[config.mk]
export PLATFORM = asap7
export DESIGN_NAME = ipf_lcu_feeder
export DESIGN_NICKNAME = d
export VERILOG_FILES = /design/src/rtl/ipf_pkg.sv /design/src/rtl/ipf_pix_fifo.sv /design/src/rtl/ipf_lcu_feeder.sv
export SDC_FILE = /design/constraint.sdc
export NUM_CORES = 1
export LEC_CHECK = 0
export ABC_CLOCK_PERIOD_IN_PS = 240
export BUFFER_PORTS_ARGS = -buffer_cell BUFx3_ASAP7_75t_R
export CAP_MARGIN = 10
export CORE_MARGIN = 1.5
export CORE_UTILIZATION = 52
export CORNER = BC
export CTS_BUF_LIST = BUFx4_ASAP7_75t_R BUFx8_ASAP7_75t_R BUFx16f_ASAP7_75t_R
export DETAILED_ROUTE_END_ITERATION = 12
export PLACE_DENSITY = 0.81
export SLEW_MARGIN = 20
export SYNTH_ARGS = -nofsm -noshare
export SYNTH_HDL_FRONTEND = slang
export SYNTH_HIERARCHICAL = 1
export SYNTH_MINIMUM_KEEP_SIZE = 0
export SYNTH_SLANG_ARGS = --single-unit
[constraint.sdc]
# times in ps, capacitances in fF
create_clock -name clk -period 240 [get_ports clk]
set_input_delay 24 -clock clk [delete_from_list [all_inputs] [get_ports clk]]
set_output_delay 24 -clock clk [all_outputs]
set_load 2 [all_outputs]
[src/rtl/ipf_pkg.sv]
// Shared definitions for the IPF front end: feeder FSM states, frame
// geometry, parameter-word field positions and filter type codes.
package ipf_pkg;

    typedef enum logic [2:0] {
        S_IDLE     = 3'd0,
        S_PAR_REQ  = 3'd1,
        S_PAR_WAIT = 3'd2,
        S_STREAM   = 3'd3,
        S_DONE     = 3'd4
    } ipf_state_e;

    localparam int FRAME_W  = 128;
    localparam int FRAME_SH = $clog2(FRAME_W);

    // Parameter word layout: {type, band_pos, wo_class, offset}
    localparam int PF_TYPE_HI = 23;
    localparam int PF_TYPE_LO = 22;
    localparam int PF_BAND_HI = 21;
    localparam int PF_BAND_LO = 17;
    localparam int PF_WO      = 16;
    localparam int PF_OFF_HI  = 15;
    localparam int PF_OFF_LO  = 0;

    localparam logic [1:0] IPF_OFF = 2'd0;
    localparam logic [1:0] IPF_PO  = 2'd1;
    localparam logic [1:0] IPF_WO  = 2'd2;

    // Number of LCUs along one frame edge for a given size code.
    function automatic logic [3:0] lcus_per_row(input logic [1:0] size);
        return 4'd8 >> size;
    endfunction

endpackage

[src/rtl/ipf_pix_fifo.sv]
// Two-entry 8-bit pixel FIFO between the image ROM and the IPF input.
module ipf_pix_fifo (
    input  logic       clk,
    input  logic       reset,
    input  logic       push_i,
    input  logic [7:0] data_i,
    input  logic       pop_i,
    output logic [7:0] head_o,
    output logic       empty_o,
    output logic [1:0] count_o
);

    logic [7:0] mem_q [2];
    logic       wr_ptr_q;
    logic       rd_ptr_q;
    logic [1:0] count_q;

    // Storage, pointers and occupancy; everything clears on reset so the
    // head reads as zero until the first pixel arrives.
    always_ff @(posedge clk) begin
        if (!reset) begin
            mem_q[0] <= '0;
            mem_q[1] <= '0;
            wr_ptr_q <= 1'b0;
            rd_ptr_q <= 1'b0;
            count_q  <= '0;
        end else begin
            if (push_i) begin
                mem_q[wr_ptr_q] <= data_i;
                wr_ptr_q        <= ~wr_ptr_q;
            end
            if (pop_i) begin
                rd_ptr_q <= ~rd_ptr_q;
            end
            case ({push_i, pop_i})
                2'b10:   count_q <= count_q + 2'd1;
                2'b01:   count_q <= count_q - 2'd1;
                default: count_q <= count_q;
            endcase
        end
    end

    assign head_o  = mem_q[rd_ptr_q];
    assign empty_o = (count_q == 2'd0);
    assign count_o = count_q;

endmodule

[src/rtl/ipf_lcu_feeder.sv]
// Walks the frame in LCU order, fetches per-LCU filter parameters and
// streams the LCU's pixels to the IPF under busy backpressure.
module ipf_lcu_feeder
    import ipf_pkg::*;
#(
    parameter int IMG_AW = 14,
    parameter int PAR_AW = 6,
    parameter int PAR_DW = 24
) (
    input  logic              clk,
    input  logic              reset,
    input  logic              start,
    input  logic [1:0]        lcu_size_in,
    output logic              img_rd,
    output logic [IMG_AW-1:0] img_addr,
    input  logic [7:0]        img_q,
    output logic              par_rd,
    output logic [PAR_AW-1:0] par_addr,
    input  logic [PAR_DW-1:0] par_q,
    input  logic              busy,
    output logic              in_en,
    output logic [7:0]        din,
    output logic [1:0]        ipf_type,
    output logic [4:0]        ipf_band_pos,
    output logic              ipf_wo_class,
    output logic [15:0]       ipf_offset,
    output logic [2:0]        lcu_x,
    output logic [2:0]        lcu_y,
    output logic [1:0]        lcu_size,
    output logic              done
);

    ipf_state_e  state_q, state_d;
    logic [1:0]  size_q, size_d;
    logic [2:0]  x_q, x_d, y_q, y_d;
    logic [6:0]  r_q, r_d, c_q, c_d;
    logic        issued_all_q, issued_all_d;
    logic [14:0] pop_cnt_q, pop_cnt_d;
    logic        inflight_q;
    logic        done_q, done_d;
    logic [1:0]  type_q, type_d;
    logic [4:0]  band_q, band_d;
    logic        wo_q, wo_d;
    logic [15:0] off_q, off_d;

    logic        start_acc, par_live, rd_window, stream_st;
    logic        fifo_empty;
    logic [1:0]  fifo_cnt;
    logic [7:0]  fifo_head;
    logic        last_pop, frame_end, rd_go;
    logic [2:0]  lcu_max;
    logic [6:0]  n_m1;
    logic [14:0] npix_m1;
    logic [2:0]  occ_after;
    logic [IMG_AW-1:0] row_idx, pix_addr;
    logic [PAR_AW-1:0] par_idx;

    ipf_pix_fifo u_fifo (
        .clk     (clk),
        .reset   (reset),
        .push_i  (inflight_q),
        .data_i  (img_q),
        .pop_i   (in_en),
        .head_o  (fifo_head),
        .empty_o (fifo_empty),
        .count_o (fifo_cnt)
    );

    // LCU geometry derived from the latched size code.
    assign lcu_max = 3'(lcus_per_row(size_q) - 4'd1);
    assign n_m1    = 7'((8'd16 << size_q) - 8'd1);
    assign npix_m1 = 15'((16'd256 << {size_q, 1'b0}) - 16'd1);

    // Frame address of the next pixel, shifts and adds only.
    assign row_idx  = (IMG_AW'(y_q) << (4 + size_q)) + IMG_AW'(r_q);
    assign pix_addr = (row_idx << FRAME_SH) + (IMG_AW'(x_q) << (4 + size_q)) + IMG_AW'(c_q);
    assign par_idx  = (PAR_AW'(y_q) << (3 - size_q)) + PAR_AW'(x_q);

    // Pixels leave only while streaming and the IPF is ready.
    assign in_en     = stream_st & ~fifo_empty & ~busy;
    assign last_pop  = in_en & (pop_cnt_q == npix_m1);
    assign frame_end = last_pop & (x_q == lcu_max) & (y_q == lcu_max);

    // Credit check counts the pop happening this cycle so a full-rate
    // stream keeps one pixel buffered and one in flight.
    assign occ_after = {1'b0, fifo_cnt} + {2'b00, inflight_q} - {2'b00, in_en};
    assign rd_go     = rd_window & ~issued_all_q & (occ_after < 3'd2);

    assign img_rd   = rd_go;
    assign img_addr = rd_go ? pix_addr : '0;
    assign par_addr = par_rd ? par_idx : '0;
    assign din      = fifo_head;

    // Parameter ROM data is forwarded straight through while it is being
    // registered so the outputs are valid in the PAR_WAIT cycle itself.
    assign ipf_type     = par_live ? par_q[PF_TYPE_HI:PF_TYPE_LO] : type_q;
    assign ipf_band_pos = par_live ? par_q[PF_BAND_HI:PF_BAND_LO] : band_q;
    assign ipf_wo_class = par_live ? par_q[PF_WO]                 : wo_q;
    assign ipf_offset   = par_live ? par_q[PF_OFF_HI:PF_OFF_LO]   : off_q;
    assign lcu_x        = x_q;
    assign lcu_y        = y_q;
    assign lcu_size     = size_q;
    assign done         = done_q;

    // FSM state register.
    always_ff @(posedge clk) begin
        if (!reset) begin
            state_q <= S_IDLE;
        end else begin
            state_q <= state_d;
        end
    end

    // FSM next state and phase decodes.
    always_comb begin
        state_d   = state_q;
        start_acc = 1'b0;
        par_rd    = 1'b0;
        par_live  = 1'b0;
        rd_window = 1'b0;
        stream_st = 1'b0;
        case (state_q)
            S_IDLE, S_DONE: begin
                if (start) begin
                    start_acc = 1'b1;
                    state_d   = S_PAR_REQ;
                end
            end
            S_PAR_REQ: begin
                par_rd  = 1'b1;
                state_d = S_PAR_WAIT;
            end
            S_PAR_WAIT: begin
                par_live  = 1'b1;
                rd_window = 1'b1;
                state_d   = S_STREAM;
            end
            S_STREAM: begin
                rd_window = 1'b1;
                stream_st = 1'b1;
                if (last_pop) begin
                    state_d = frame_end ? S_DONE : S_PAR_REQ;
                end
            end
            default: state_d = S_IDLE;
        endcase
    end

    // Counter, position and parameter next-state logic.
    always_comb begin
        size_d       = size_q;
        x_d          = x_q;
        y_d          = y_q;
        r_d          = r_q;
        c_d          = c_q;
        issued_all_d = issued_all_q;
        pop_cnt_d    = pop_cnt_q;
        done_d       = done_q;
        type_d       = type_q;
        band_d       = band_q;
        wo_d         = wo_q;
        off_d        = off_q;

        if (start_acc) begin
            size_d       = lcu_size_in;
            x_d          = '0;
            y_d          = '0;
            r_d          = '0;
            c_d          = '0;
            issued_all_d = 1'b0;
            pop_cnt_d    = '0;
            done_d       = 1'b0;
        end

        if (par_live) begin
            type_d = par_q[PF_TYPE_HI:PF_TYPE_LO];
            band_d = par_q[PF_BAND_HI:PF_BAND_LO];
            wo_d   = par_q[PF_WO];
            off_d  = par_q[PF_OFF_HI:PF_OFF_LO];
        end

        if (rd_go) begin
            if (c_q == n_m1) begin
                c_d = '0;
                if (r_q == n_m1) begin
                    issued_all_d = 1'b1;
                end else begin
                    r_d = r_q + 7'd1;
                end
            end else begin
                c_d = c_q + 7'd1;
            end
        end

        if (in_en) begin
            pop_cnt_d = pop_cnt_q + 15'd1;
        end

        if (last_pop) begin
            pop_cnt_d    = '0;
            r_d          = '0;
            c_d          = '0;
            issued_all_d = 1'b0;
            if (frame_end) begin
                done_d = 1'b1;
            end else if (x_q == lcu_max) begin
                x_d = '0;
                y_d = y_q + 3'd1;
            end else begin
                x_d = x_q + 3'd1;
            end
        end
    end

    // Datapath and control registers; all outputs read zero after reset.
    always_ff @(posedge clk) begin
        if (!reset) begin
            size_q       <= '0;
            x_q          <= '0;
            y_q          <= '0;
            r_q          <= '0;
            c_q          <= '0;
            issued_all_q <= 1'b0;
            pop_cnt_q    <= '0;
            inflight_q   <= 1'b0;
            done_q       <= 1'b0;
            type_q       <= '0;
            band_q       <= '0;
            wo_q         <= 1'b0;
            off_q        <= '0;
        end else begin
            size_q       <= size_d;
            x_q          <= x_d;
            y_q          <= y_d;
            r_q          <= r_d;
            c_q          <= c_d;
            issued_all_q <= issued_all_d;
            pop_cnt_q    <= pop_cnt_d;
            inflight_q   <= rd_go;
            done_q       <= done_d;
            type_q       <= type_d;
            band_q       <= band_d;
            wo_q         <= wo_d;
            off_q        <= off_d;
        end
    end

endmodule

==> out/metrics.csv, run 1 <==
metric;value;unit
IO Port Bufs;101;
CTS H-Tree Depth;3;
P_sw;0.000407;W
Crit Path Category;flop to output pin;
r2r startpoint;u_fifo/count_o[1];
CP endpoint kind;output pin;
Iter 0 DRT Violations;168;
CP Launch Type;flop;
Final Hold Vio Count;0;
largest family of logic cells by synthesized area;simple AND/OR/NAND/NOR gates;
Antenna Cells;0;
CTS buffer count;9;
failing checks;negative setup slack;
hold_sp;img_q[2];
Fillers;635;
Clock Skews;4.08;ps
min Tclk post-route;313;ps
Final WS setup;-72.7;ps
sequential element share of the synthesized area;0.324;
sequential cell area;25.7;um^2
share of cells above drive strength 1;0.530;
overall power;0.00140;W
post-synthesis simple-gate area fraction;0.313;
root buffer cell;BUFx4;
syn nets;704;
synthesized area;79.2;um^2
Starting Density;0.530;
FMAX;3200;MHz
final core occ;0.716;
CTS clk-pin slew, worst paths;22;ps
core box area;150;um^2
number of global-route vias before repair;6593;
die width;15.3;um
post-synthesis compound-gate area fraction;0.246;
Yosys cell types;41;
DRC viols;0;
most common cell after layout, fill and taps aside;BUFx3;
via-per-instance ratio;7.13;
most frequent cells in the layout;BUFx3, DFFHQNx1, AO21x1;
GRT Util Overall;0.100;
worst-path maximum fanout;6;
Logic pwr share;0.281;
hold depth;3;
R2R cell count;11;
largest area contributor in the netlist;DFFHQNx1;
multi-input logic area;49.5;um^2
Routed Wire Length;1990;um
Syn Inst Count;662;
Die Span Y;15.3;um
Longest Clk Path Bufs;2;
largest net degree at the start of global routing;54;
Synth top area share;0.324;
final RePlAce weighted congestion;0.589;
worst path arrival time;289;ps
DIE AREA;235;um^2
I/O Pins;102;
antenna-violating nets left;0;
xor/xnor share of the synthesized area;0.0324;
status;finished, violations left;
Nets;935;
Max Cap Viol;0;
Slew Limit Headroom;0.670;
TritonRoute pass-1 iters;4;
via count;7049;
syn avg cell area;0.120;um^2
Worst R2R Setup Slack;-22;ps
first-pass GRT wire length;3060;um
grt total ovfl;0;
Cell Pwr Density;13100;mW/mm^2
# setup viols final;51;
Synth Warn #;33;
CTS tree;built;
WL per Instance;2.01;um
CP required;216;ps
measured slew at the worst slew-check pin;105;ps
WL M4;193;um
Clk Latency, worst-skew pair;51;ps
clock network power share;0.295;
Max rail drop VDD;5.24;mV
synth top area cells;DFFHQNx1, AND2x2, NOR2x1;
Leakage;82.6;nW
M3 wire length;1050;um
post-DP HPWL;1390;um
Layout Area Growth over Synthesis;35.1;%
post-synthesis adder-cell area fraction;0.0120;
M2 WL;657;um
sw frac;0.290;
RSZ-0062 raised after global routing;true;
cell-internal power;0.000994;W
Slew Viols, Final;0;
Sequential Power Share;0.424;
Row Count;45;
HP Class;input pin to flop;
Yosys reg bits;88;
Setup crit start;lcu_size[0];
fin crit share;1.30;
CTS sink cnt;88;
Fin Hold WS;3.21;ps
==> through the flow <==
step	setup TNS, ps	cell area [um^2]	setup slack [ps]	std cells
floorplan	-51.2	79.9	-8.27	662
global placement	-74.8	96.6	-15.0	908
detailed placement	-159	96.6	-19.2	908
CTS	-1174	105	-71.3	977
global route	-1666	107	-78.0	988
finish	-1390	107	-72.7	988
==> power by group through the flow <==
stage	registers, W	clock network, W	logic, W
finish	0.000594	0.000413	0.000393
floorplan	0.000614	0	0.000231
global placement	0.000616	0	0.000333
detailed placement	0.000616	0	0.000337
global route	0.000595	0.000432	0.000406
CTS	0.000594	0.000416	0.000374
==> cells by family (layout without fill, tap and decap cells) <==
kind of cell / Yosys count / count (layout)
and+or+nand+nor: 272 / 272
AOI/OAI and AO/OA: 181 / 181
buffers and inverters: 100 / 336
DFF: 88 / 88
xor gates and xnor gates: 16 / 16
adders and majority gates: 5 / 5
==> routing by layer <==
| metal | up-vias | share of wire | track usage |
|---|---|---|---|
| M6 | 0 | 0 | 0 |
| M7 | - | 0 | 0 |
| M2 | 3726 | 0.33 | 0.202 |
| M1 | 2723 | - | - |
| M5 | 0 | 0.044 | 0.0329 |
| M3 | 503 | 0.53 | 0.223 |
| M4 | 97 | 0.097 | 0.0241 |
==> synth_stat cells (all sizes together) <==
| cell | instances |
|---|---|
| NOR2 | 60 |
| BUF | 39 |
| DFFHQN | 88 |
| INV | 61 |
| OA21 | 40 |
| OR3 | 33 |
| AO32 | 5 |
| AND2 | 65 |
| AOI22 | 1 |
| OA31 | 2 |
| OR5 | 3 |
| OR2 | 12 |
| AO211 | 1 |
| OA211 | 35 |
| AOI221 | 1 |
| AOI21 | 13 |
| AO21 | 59 |
| OAI22 | 1 |
| NAND2 | 34 |
| AND5 | 5 |
| OAI21 | 17 |
| AO22 | 1 |
| AND3 | 35 |
| NAND3 | 3 |
| OA22 | 1 |
| AND4 | 13 |
| AO221 | 3 |
| FA | 4 |
| XOR2 | 5 |
| AOI211 | 1 |
| OR4 | 8 |
| NOR3 | 1 |
| XNOR2 | 11 |
| MAJ | 1 |
==> what timing repair did <==
action / CTS / global route
cloned: 6 / 2
endpoints found under the setup margin: 61 / 81
pin swaps: 20 / 37
hold buffers: 33 / 0
setup buffers: 15 / 12
endpoints found under the hold margin: 41 / 0
resized for setup: 35 / 47
==> critical path: stages, from the launching register on <==
cell,delay (ps)
DFFHQNx2,52
BUFx6f,21
BUFx6f,15
AOI21x1,11
OR2x2,18
FAx1,21
OA21x2,26
AO221x1,27
NAND3x1,13
AND3x1,18
BUFx3,14
==> area by class of cell <==
cell class / instances / area share
timing repair buffer: 259 / 0.225
clock buffer: 13 / 0.0172
sequential: 88 / 0.240
inverter: 61 / 0.0271
tap: 90 / 0.0245
multi-input combinational: 474 / 0.463
clock inverter: 3 / 0.00300
==> worst paths after layout <==
path / to
worst max-delay path: img_addr[10]
worst min-delay path: u_fifo/mem_q[0][2]
worst max register to register: c_q[5]
worst min register to register: c_q[2]
==> registers in the layout (all words and copies together), names as in the netlist, named ones only <==
register / flops
type_q: 2
c_q: 7
inflight_q: 1
off_q: 16
u_fifo/wr_ptr_q: 1
wo_q: 1
r_q: 7
u_fifo/rd_ptr_q: 1
u_fifo/mem_q: 16
lcu_y: 3
u_fifo/count_o: 2
pop_cnt_q: 15
state_q: 3
issued_all_q: 1
lcu_x: 3
band_q: 5
done: 1
lcu_size: 2
(Power assumes the default switching activity.)
==> run 2, diff against run 1 <==
--- a/config.mk
+++ b/config.mk
@@ -5,6 +5,7 @@
 export SDC_FILE = /design/constraint.sdc
 export NUM_CORES = 1
 export LEC_CHECK = 0
+export ABC_AREA = 1
 export ABC_CLOCK_PERIOD_IN_PS = 240
 export BUFFER_PORTS_ARGS = -buffer_cell BUFx3_ASAP7_75t_R
 export CAP_MARGIN = 10
@@ -13,7 +14,7 @@
 export CORNER = BC
 export CTS_BUF_LIST = BUFx4_ASAP7_75t_R BUFx8_ASAP7_75t_R BUFx16f_ASAP7_75t_R
 export DETAILED_ROUTE_END_ITERATION = 12
-export PLACE_DENSITY = 0.81
+export PLACE_DENSITY = 0.8
 export SLEW_MARGIN = 20
 export SYNTH_ARGS = -nofsm -noshare
 export SYNTH_HDL_FRONTEND = slang
==> run 2 against run 1 <==
  * Clock power up 5.3%
  * Critical endpoint is now img_addr[8]
  * The run still ends with negative setup slack unresolved
  * Register-to-register slack improved by 14 ps
  * Clock skew down 0.79 ps
  * Die area is 4.1% higher
  * Highest routed layer unchanged
==> out/metrics.csv, run 2 <==
metric;value;unit;change
DRC viols;0;;unchanged
multi-input logic area;51.3;um^2;+3.6%
r2r startpoint;u_fifo/count_o[1];;
P_sw;0.000920;W;+130%
CP cell instances;BUFx6f, BUFx6f, NAND2x2, AO21x2, NAND3x2, BUFx3, NAND3x1, AOI21x1, BUFx3, AOI21x1, OA21x2, BUFx3;;
Fillers;781;;+23%
CTS buffer count;9;;unchanged
most common cell after layout, fill and taps aside;BUFx3;;
failing checks;negative setup slack;;
Cell Pwr Density;23700;mW/mm^2;+81%
Syn Inst Count;686;;+3.6%
Worst R2R Setup Slack;-8;ps;+14 ps
Antenna Cells;0;;unchanged
Longest Clk Path Bufs;2;;unchanged
GRT Util Overall;0.0918;;-0.00826
I/O Pins;102;;unchanged
Leakage;78.2;nW;-5.4%
synth top area cells;DFFHQNx1, NOR2x1, NAND2x1;;
M3 wire length;977;um;-6.7%
CP Launch Type;flop;;
largest area contributor in the netlist;DFFHQNx1;;
TritonRoute pass-1 iters;4;;unchanged
CP required;216;ps;about the same
Nets;930;;-0.53%
Clk Latency, worst-skew pair;49;ps;-2 ps
Crit Path Category;flop to output pin;;
via-per-instance ratio;6.61;;-7.4%
Post-DP Area;97.2;um^2;+0.60%
worst path arrival time;275;ps;-14 ps
CTS clk-pin slew, worst paths;21;ps;about the same
Clock Skews;3.28;ps;-0.793 ps
via count;6507;;-7.7%
syn nets;728;;+3.4%
hold endpoint;wo_q;;
design area;107;um^2;+0.11%
Largest regs;off_q: 16 flops, u_fifo/mem_q: 16 flops, pop_cnt_q: 15 flops;;
sw frac;0.361;;+0.0711
largest net degree at the start of global routing;50;;-7.4%
post-DP HPWL;1390;um;+0.17%
Post-synth top cells;DFFHQNx1, INVx1, NOR2x1, NAND2x1, OA21x2;;
CP most frequent cell;BUFx3;;
die width;15.7;um;+2.0%
FF-to-FF End;r_q[1];;
Max Cap Viol;0;;unchanged
IO Port Bufs;101;;unchanged
overall power;0.00254;W;+82%
fin crit share;1.25;;-0.0574
Row Count;46;;+2.2%
CTS H-Tree Depth;3;;unchanged
core box area;157;um^2;+4.9%
hold depth;3;;unchanged
Synth Warn #;33;;unchanged
first-pass GRT wire length;2990;um;-2.2%
sequential element share of the synthesized area;0.308;;-0.0158
count leader, synth;DFFHQNx1;;
Critical-path top delay cell;DFFHQNx1;;
Yosys cell types;45;;+9.8%
Max rail drop VDD;6.60;mV;+26%
main flop type after synthesis;DFFHQNx1;;
RSZ-0062 raised after global routing;true;;
Crit path largest cell delay;44;ps;-8 ps
CTS sink cnt;88;;unchanged
root buffer cell;BUFx4;;
number of global-route vias before repair;6387;;-3.1%
CP endpoint kind;output pin;;
Synth top area share;0.308;;-0.0158
Iter 0 DRT Violations;106;;-37%
HP Class;input pin to flop;;
status;finished, violations left;;
final RePlAce weighted congestion;0.536;;-9.0%
R2R cell count;12;;+1
Logic pwr share;0.535;;+0.254
syn avg cell area;0.121;um^2;+1.5%
grt total ovfl;0;;unchanged
WL per Instance;1.87;um;-7.0%
# setup viols final;30;;-41%
Yosys reg bits;88;;unchanged
cell-internal power;0.00162;W;+63%
most frequent cells in the layout;BUFx3, DFFHQNx1, INVx1;;
Slew Viols, Final;0;;unchanged
FMAX;3350;MHz;+4.6%
DIE AREA;245;um^2;+4.1%
share of cells above drive strength 1;0.480;;-0.0497
clock network power share;0.171;;-0.124
fraction of registers with async set/reset;0;;unchanged
antenna-violating nets left;0;;unchanged
synthesized area;83.3;um^2;+5.1%
Final WS setup;-58.9;ps;+13.8 ps
worst-path maximum fanout;5;;-1
Slew Limit Headroom;0.675;;+0.00442
Die Span Y;15.7;um;+2.0%
hold_sp;par_q[16];;
Final Hold Vio Count;0;;unchanged
measured slew at the worst slew-check pin;104;ps;-1.42 ps
CTS tree;built;;
Routed Wire Length;1840;um;-7.3%
min Tclk post-route;299;ps;-13.8 ps
Starting Density;0.531;;+0.00112
sequential cell area;25.7;um^2;-0.17%
Sequential Power Share;0.294;;-0.130
M2 WL;659;um;+0.30%
WL M4;140;um;-27%
Layout Area Growth over Synthesis;28.6;%;
[run 2: power by group through the flow]
stage               registers (W)  clock network, W  logic [W]
floorplan                0.000775                 0   0.000871
global placement         0.000769                 0    0.00119
detailed placement       0.000770                 0    0.00120
CTS                      0.000747          0.000437    0.00134
global route             0.000752          0.000453    0.00141
finish                   0.000748          0.000435    0.00136
[run 2: cells by family after synthesis]
kind of cell / share of synthesized area
adders and majority gates: 0.00980
DFF: 0.308
AOI/OAI and AO/OA: 0.246
xor gates and xnor gates: 0.0404
and+or+nand+nor: 0.305
buffers and inverters: 0.0912
[run 2: how the worst max path moves through the flow]
stage / start / endpoint / slack (ps)
floorplan: lcu_size[1] / img_addr[12] / 0.03
global placement: lcu_size[0] / img_addr[13] / -2
detailed placement: lcu_size[0] / img_addr[12] / -8
CTS: lcu_size[0] / img_addr[13] / -59
global route: lcu_size[0] / img_addr[10] / -69
finish: lcu_size[0] / img_addr[8] / -59
[run 2: area by class of cell]
cell class	count	area share
flip-flops and latches	88	0.239
clock inverters	3	0.00422
repair buffers	223	0.192
well taps	92	0.0250
multi-input cells	474	0.479
clock buffers	13	0.0192
inverters	92	0.0412
[run 2: repair_timing]
action	in CTS	in global routing
cloned	3	1
setup buffers	18	8
pin swaps	25	19
endpoints found under the hold margin	25	14
gates resized for setup	35	16
setup endpoints to repair	24	54
hold buffers	22	14
[run 2: layer usage]
layer,track usage,up-vias,share of wire
M1,-,2629,-
M2,0.186,3483,0.36
M3,0.206,324,0.53
M4,0.0224,71,0.076
M5,0.0262,0,0.035
M6,0,0,0
M7,0,-,0
[run 2: worst max-delay path, delay by kind of cell, from the launching register on]
kind | cells | cell delay, ps
AND/OR/NAND/NOR | 3 | 35
buffers and inverters | 5 | 82
flip-flops | 1 | 44
AO/OA/AOI/OAI | 4 | 62
[run 2: through the flow]
| step | TNS [ps] | std cells | hold slack [ps] | setup WS, ps | utilization |
|---|---|---|---|---|---|
| floorplan | 0 | 686 | 26.5 | 0.0296 | - |
| global placement | -5.00 | 904 | 38.3 | -2.07 | 0.619 |
| detailed placement | -26.7 | 904 | 38.6 | -7.96 | 0.619 |
| CTS | -824 | 963 | 0.0436 | -58.9 | 0.669 |
| global route | -1137 | 985 | -0.121 | -68.7 | 0.683 |
| finish | -820 | 985 | 2.33 | -58.9 | 0.683 |
==> run 3, diff against run 2 <==
--- a/config.mk
+++ b/config.mk
@@ -14,7 +14,9 @@
 export CORNER = BC
 export CTS_BUF_LIST = BUFx4_ASAP7_75t_R BUFx8_ASAP7_75t_R BUFx16f_ASAP7_75t_R
 export DETAILED_ROUTE_END_ITERATION = 12
+export GPL_ROUTABILITY_DRIVEN = 1
 export PLACE_DENSITY = 0.8
+export RECOVER_POWER = 25
 export SLEW_MARGIN = 20
 export SYNTH_ARGS = -nofsm -noshare
 export SYNTH_HDL_FRONTEND = slang
==> run 3 against run 2 <==
  * Critical endpoint unchanged
  * Sequential power is essentially flat
  * Die area stayed put
  * Largest cell class unchanged
  * Clock skew is the same
  * The run still ends with negative setup slack unresolved
==> out/metrics.csv, run 3 (synthesis results as in run 2) <==
metric;value;unit;change
post-DP HPWL;1390;um;unchanged
largest net degree at the start of global routing;50;;unchanged
Cell Pwr Density;23700;mW/mm^2;about the same
CTS tree;built;;
CP endpoint kind;output pin;;
CTS buffer count;9;;unchanged
Row Count;46;;unchanged
first-pass GRT wire length;2990;um;unchanged
WL M4;141;um;+0.71%
die width;15.7;um;unchanged
grt total ovfl;0;;unchanged
DIE AREA;245;um^2;unchanged
hold depth;3;;unchanged
R2R cell count;12;;unchanged
sequential cell area;25.7;um^2;unchanged
Nets;930;;unchanged
IO Port Bufs;101;;unchanged
GRT Util Overall;0.0918;;unchanged
Final WS setup;-58.9;ps;unchanged
number of global-route vias before repair;6387;;unchanged
RSZ-0062 raised after global routing;true;;
share of cells above drive strength 1;0.469;;-0.0112
via-per-instance ratio;6.60;;about the same
r2r startpoint;u_fifo/count_o[1];;
Clock Skews;3.28;ps;unchanged
Crit Path Category;flop to output pin;;
M3 wire length;978;um;+0.10%
setup tns final;-819;ps;+0.0510 ps
most frequent cells in the layout;BUFx3, DFFHQNx1, INVx1;;
Setup WS pre-CTS;-7.96;ps;unchanged
CP required;216;ps;about the same
hold endpoint;wo_q;;
Antenna Cells;0;;unchanged
Slew Viols, Final;0;;unchanged
worst-path maximum fanout;5;;unchanged
design area;107;um^2;-0.18%
Fillers;787;;+0.77%
Iter 0 DRT Violations;106;;unchanged
CTS sink cnt;88;;unchanged
M2 WL;657;um;-0.30%
CP Launch Type;flop;;
TritonRoute pass-1 iters;4;;unchanged
DRC viols;0;;unchanged
CTS clk-pin slew, worst paths;21;ps;about the same
WL per Instance;1.87;um;unchanged
failing checks;negative setup slack;;
status;finished, violations left;;
worst path arrival time;275;ps;about the same
Starting Density;0.531;;unchanged
antenna-violating nets left;0;;unchanged
Slew Limit Headroom;0.675;;about the same
Max rail drop VDD;6.60;mV;about the same
Die Span Y;15.7;um;unchanged
Post-DP Area;97.2;um^2;unchanged
Clk Latency, worst-skew pair;49;ps;about the same
HP Class;input pin to flop;;
root buffer cell;BUFx4;;
CTS H-Tree Depth;3;;unchanged
Worst R2R Setup Slack;-8;ps;about the same
fin crit share;1.25;;unchanged
I/O Pins;102;;unchanged
# setup viols final;30;;unchanged
final core occ;0.682;;-0.00121
measured slew at the worst slew-check pin;104;ps;-0.126 ps
Longest Clk Path Bufs;2;;unchanged
Routed Wire Length;1840;um;unchanged
hold_sp;par_q[16];;
Max Cap Viol;0;;unchanged
via count;6503;;-0.061%
core box area;157;um^2;unchanged
Leakage;77.6;nW;-0.69%
FF-to-FF End;r_q[1];;
min Tclk post-route;299;ps;unchanged
multi-input logic area;51.2;um^2;-0.26%
most common cell after layout, fill and taps aside;BUFx3;;
Layout Area Growth over Synthesis;28.4;%;
Largest regs;off_q: 16 flops, u_fifo/mem_q: 16 flops, pop_cnt_q: 15 flops;;
final RePlAce weighted congestion;0.536;;unchanged
FMAX;3350;MHz;unchanged
Final Hold Vio Count;0;;unchanged
[run 3: power by group]
part | leakage, nW | internal, W | switching [W]
Combinational | 61.2 | 0.000689 | 0.000668
Clock | 1.99 | 0.000228 | 0.000207
Sequential | 14.5 | 0.000706 | 0.0000422
Total | 77.6 | 0.00162 | 0.000918
[run 3: repair_timing]
| item | in CTS | in global routing |
|---|---|---|
| hold buffers | 22 | 14 |
| endpoints found under the hold margin | 25 | 14 |
| pin swaps | 25 | 19 |
| setup buffers | 18 | 8 |
| gates resized for setup | 35 | 16 |
| setup endpoints to repair | 24 | 54 |
| cloned | 3 | 1 |
[run 3: worst max-delay path, cell delays in order (launching register included)]
cell      delay, ps
DFFHQNx1         44
BUFx6f           20
BUFx6f           14
NAND2x2          11
AO21x2           24
NAND3x2          12
BUFx3            18
NAND3x1          12
AOI21x1          14
BUFx3            17
AOI21x1           7
OA21x2           16
BUFx3            13
[run 3: worst max-delay path by stage]
stage                            from  slack [ps]            to
after global routing      lcu_size[0]         -69  img_addr[10]
final                     lcu_size[0]         -59   img_addr[8]
after CTS                 lcu_size[0]         -59  img_addr[13]
after detailed placement  lcu_size[0]          -8  img_addr[12]
after floorplan           lcu_size[1]        0.03  img_addr[12]
after global placement    lcu_size[0]          -2  img_addr[13]
[run 3: layer usage]
metal	GRT usage	up-vias	part of all wire
M7	0	-	0
M6	0	0	0
M5	0.0262	0	0.035
M4	0.0224	71	0.077
M3	0.206	325	0.53
M2	0.186	3478	0.36
M1	-	2629	-
[run 3: cell type report]
type	instances	area share
multi-input combinational	474	0.478
sequential	88	0.240
timing repair buffer	223	0.192
inverter	92	0.0410
tap	92	0.0251
clock buffer	13	0.0192
clock inverter	3	0.00422
[run 3: stage by stage]
stage,total power [W],cells,hold slack [ps]
floorplan,0.00165,686,26.5
global route,0.00262,985,-0.121
CTS,0.00252,963,0.0436
detailed placement,0.00197,904,38.6
global placement,0.00195,904,38.3
finish,0.00254,985,2.33
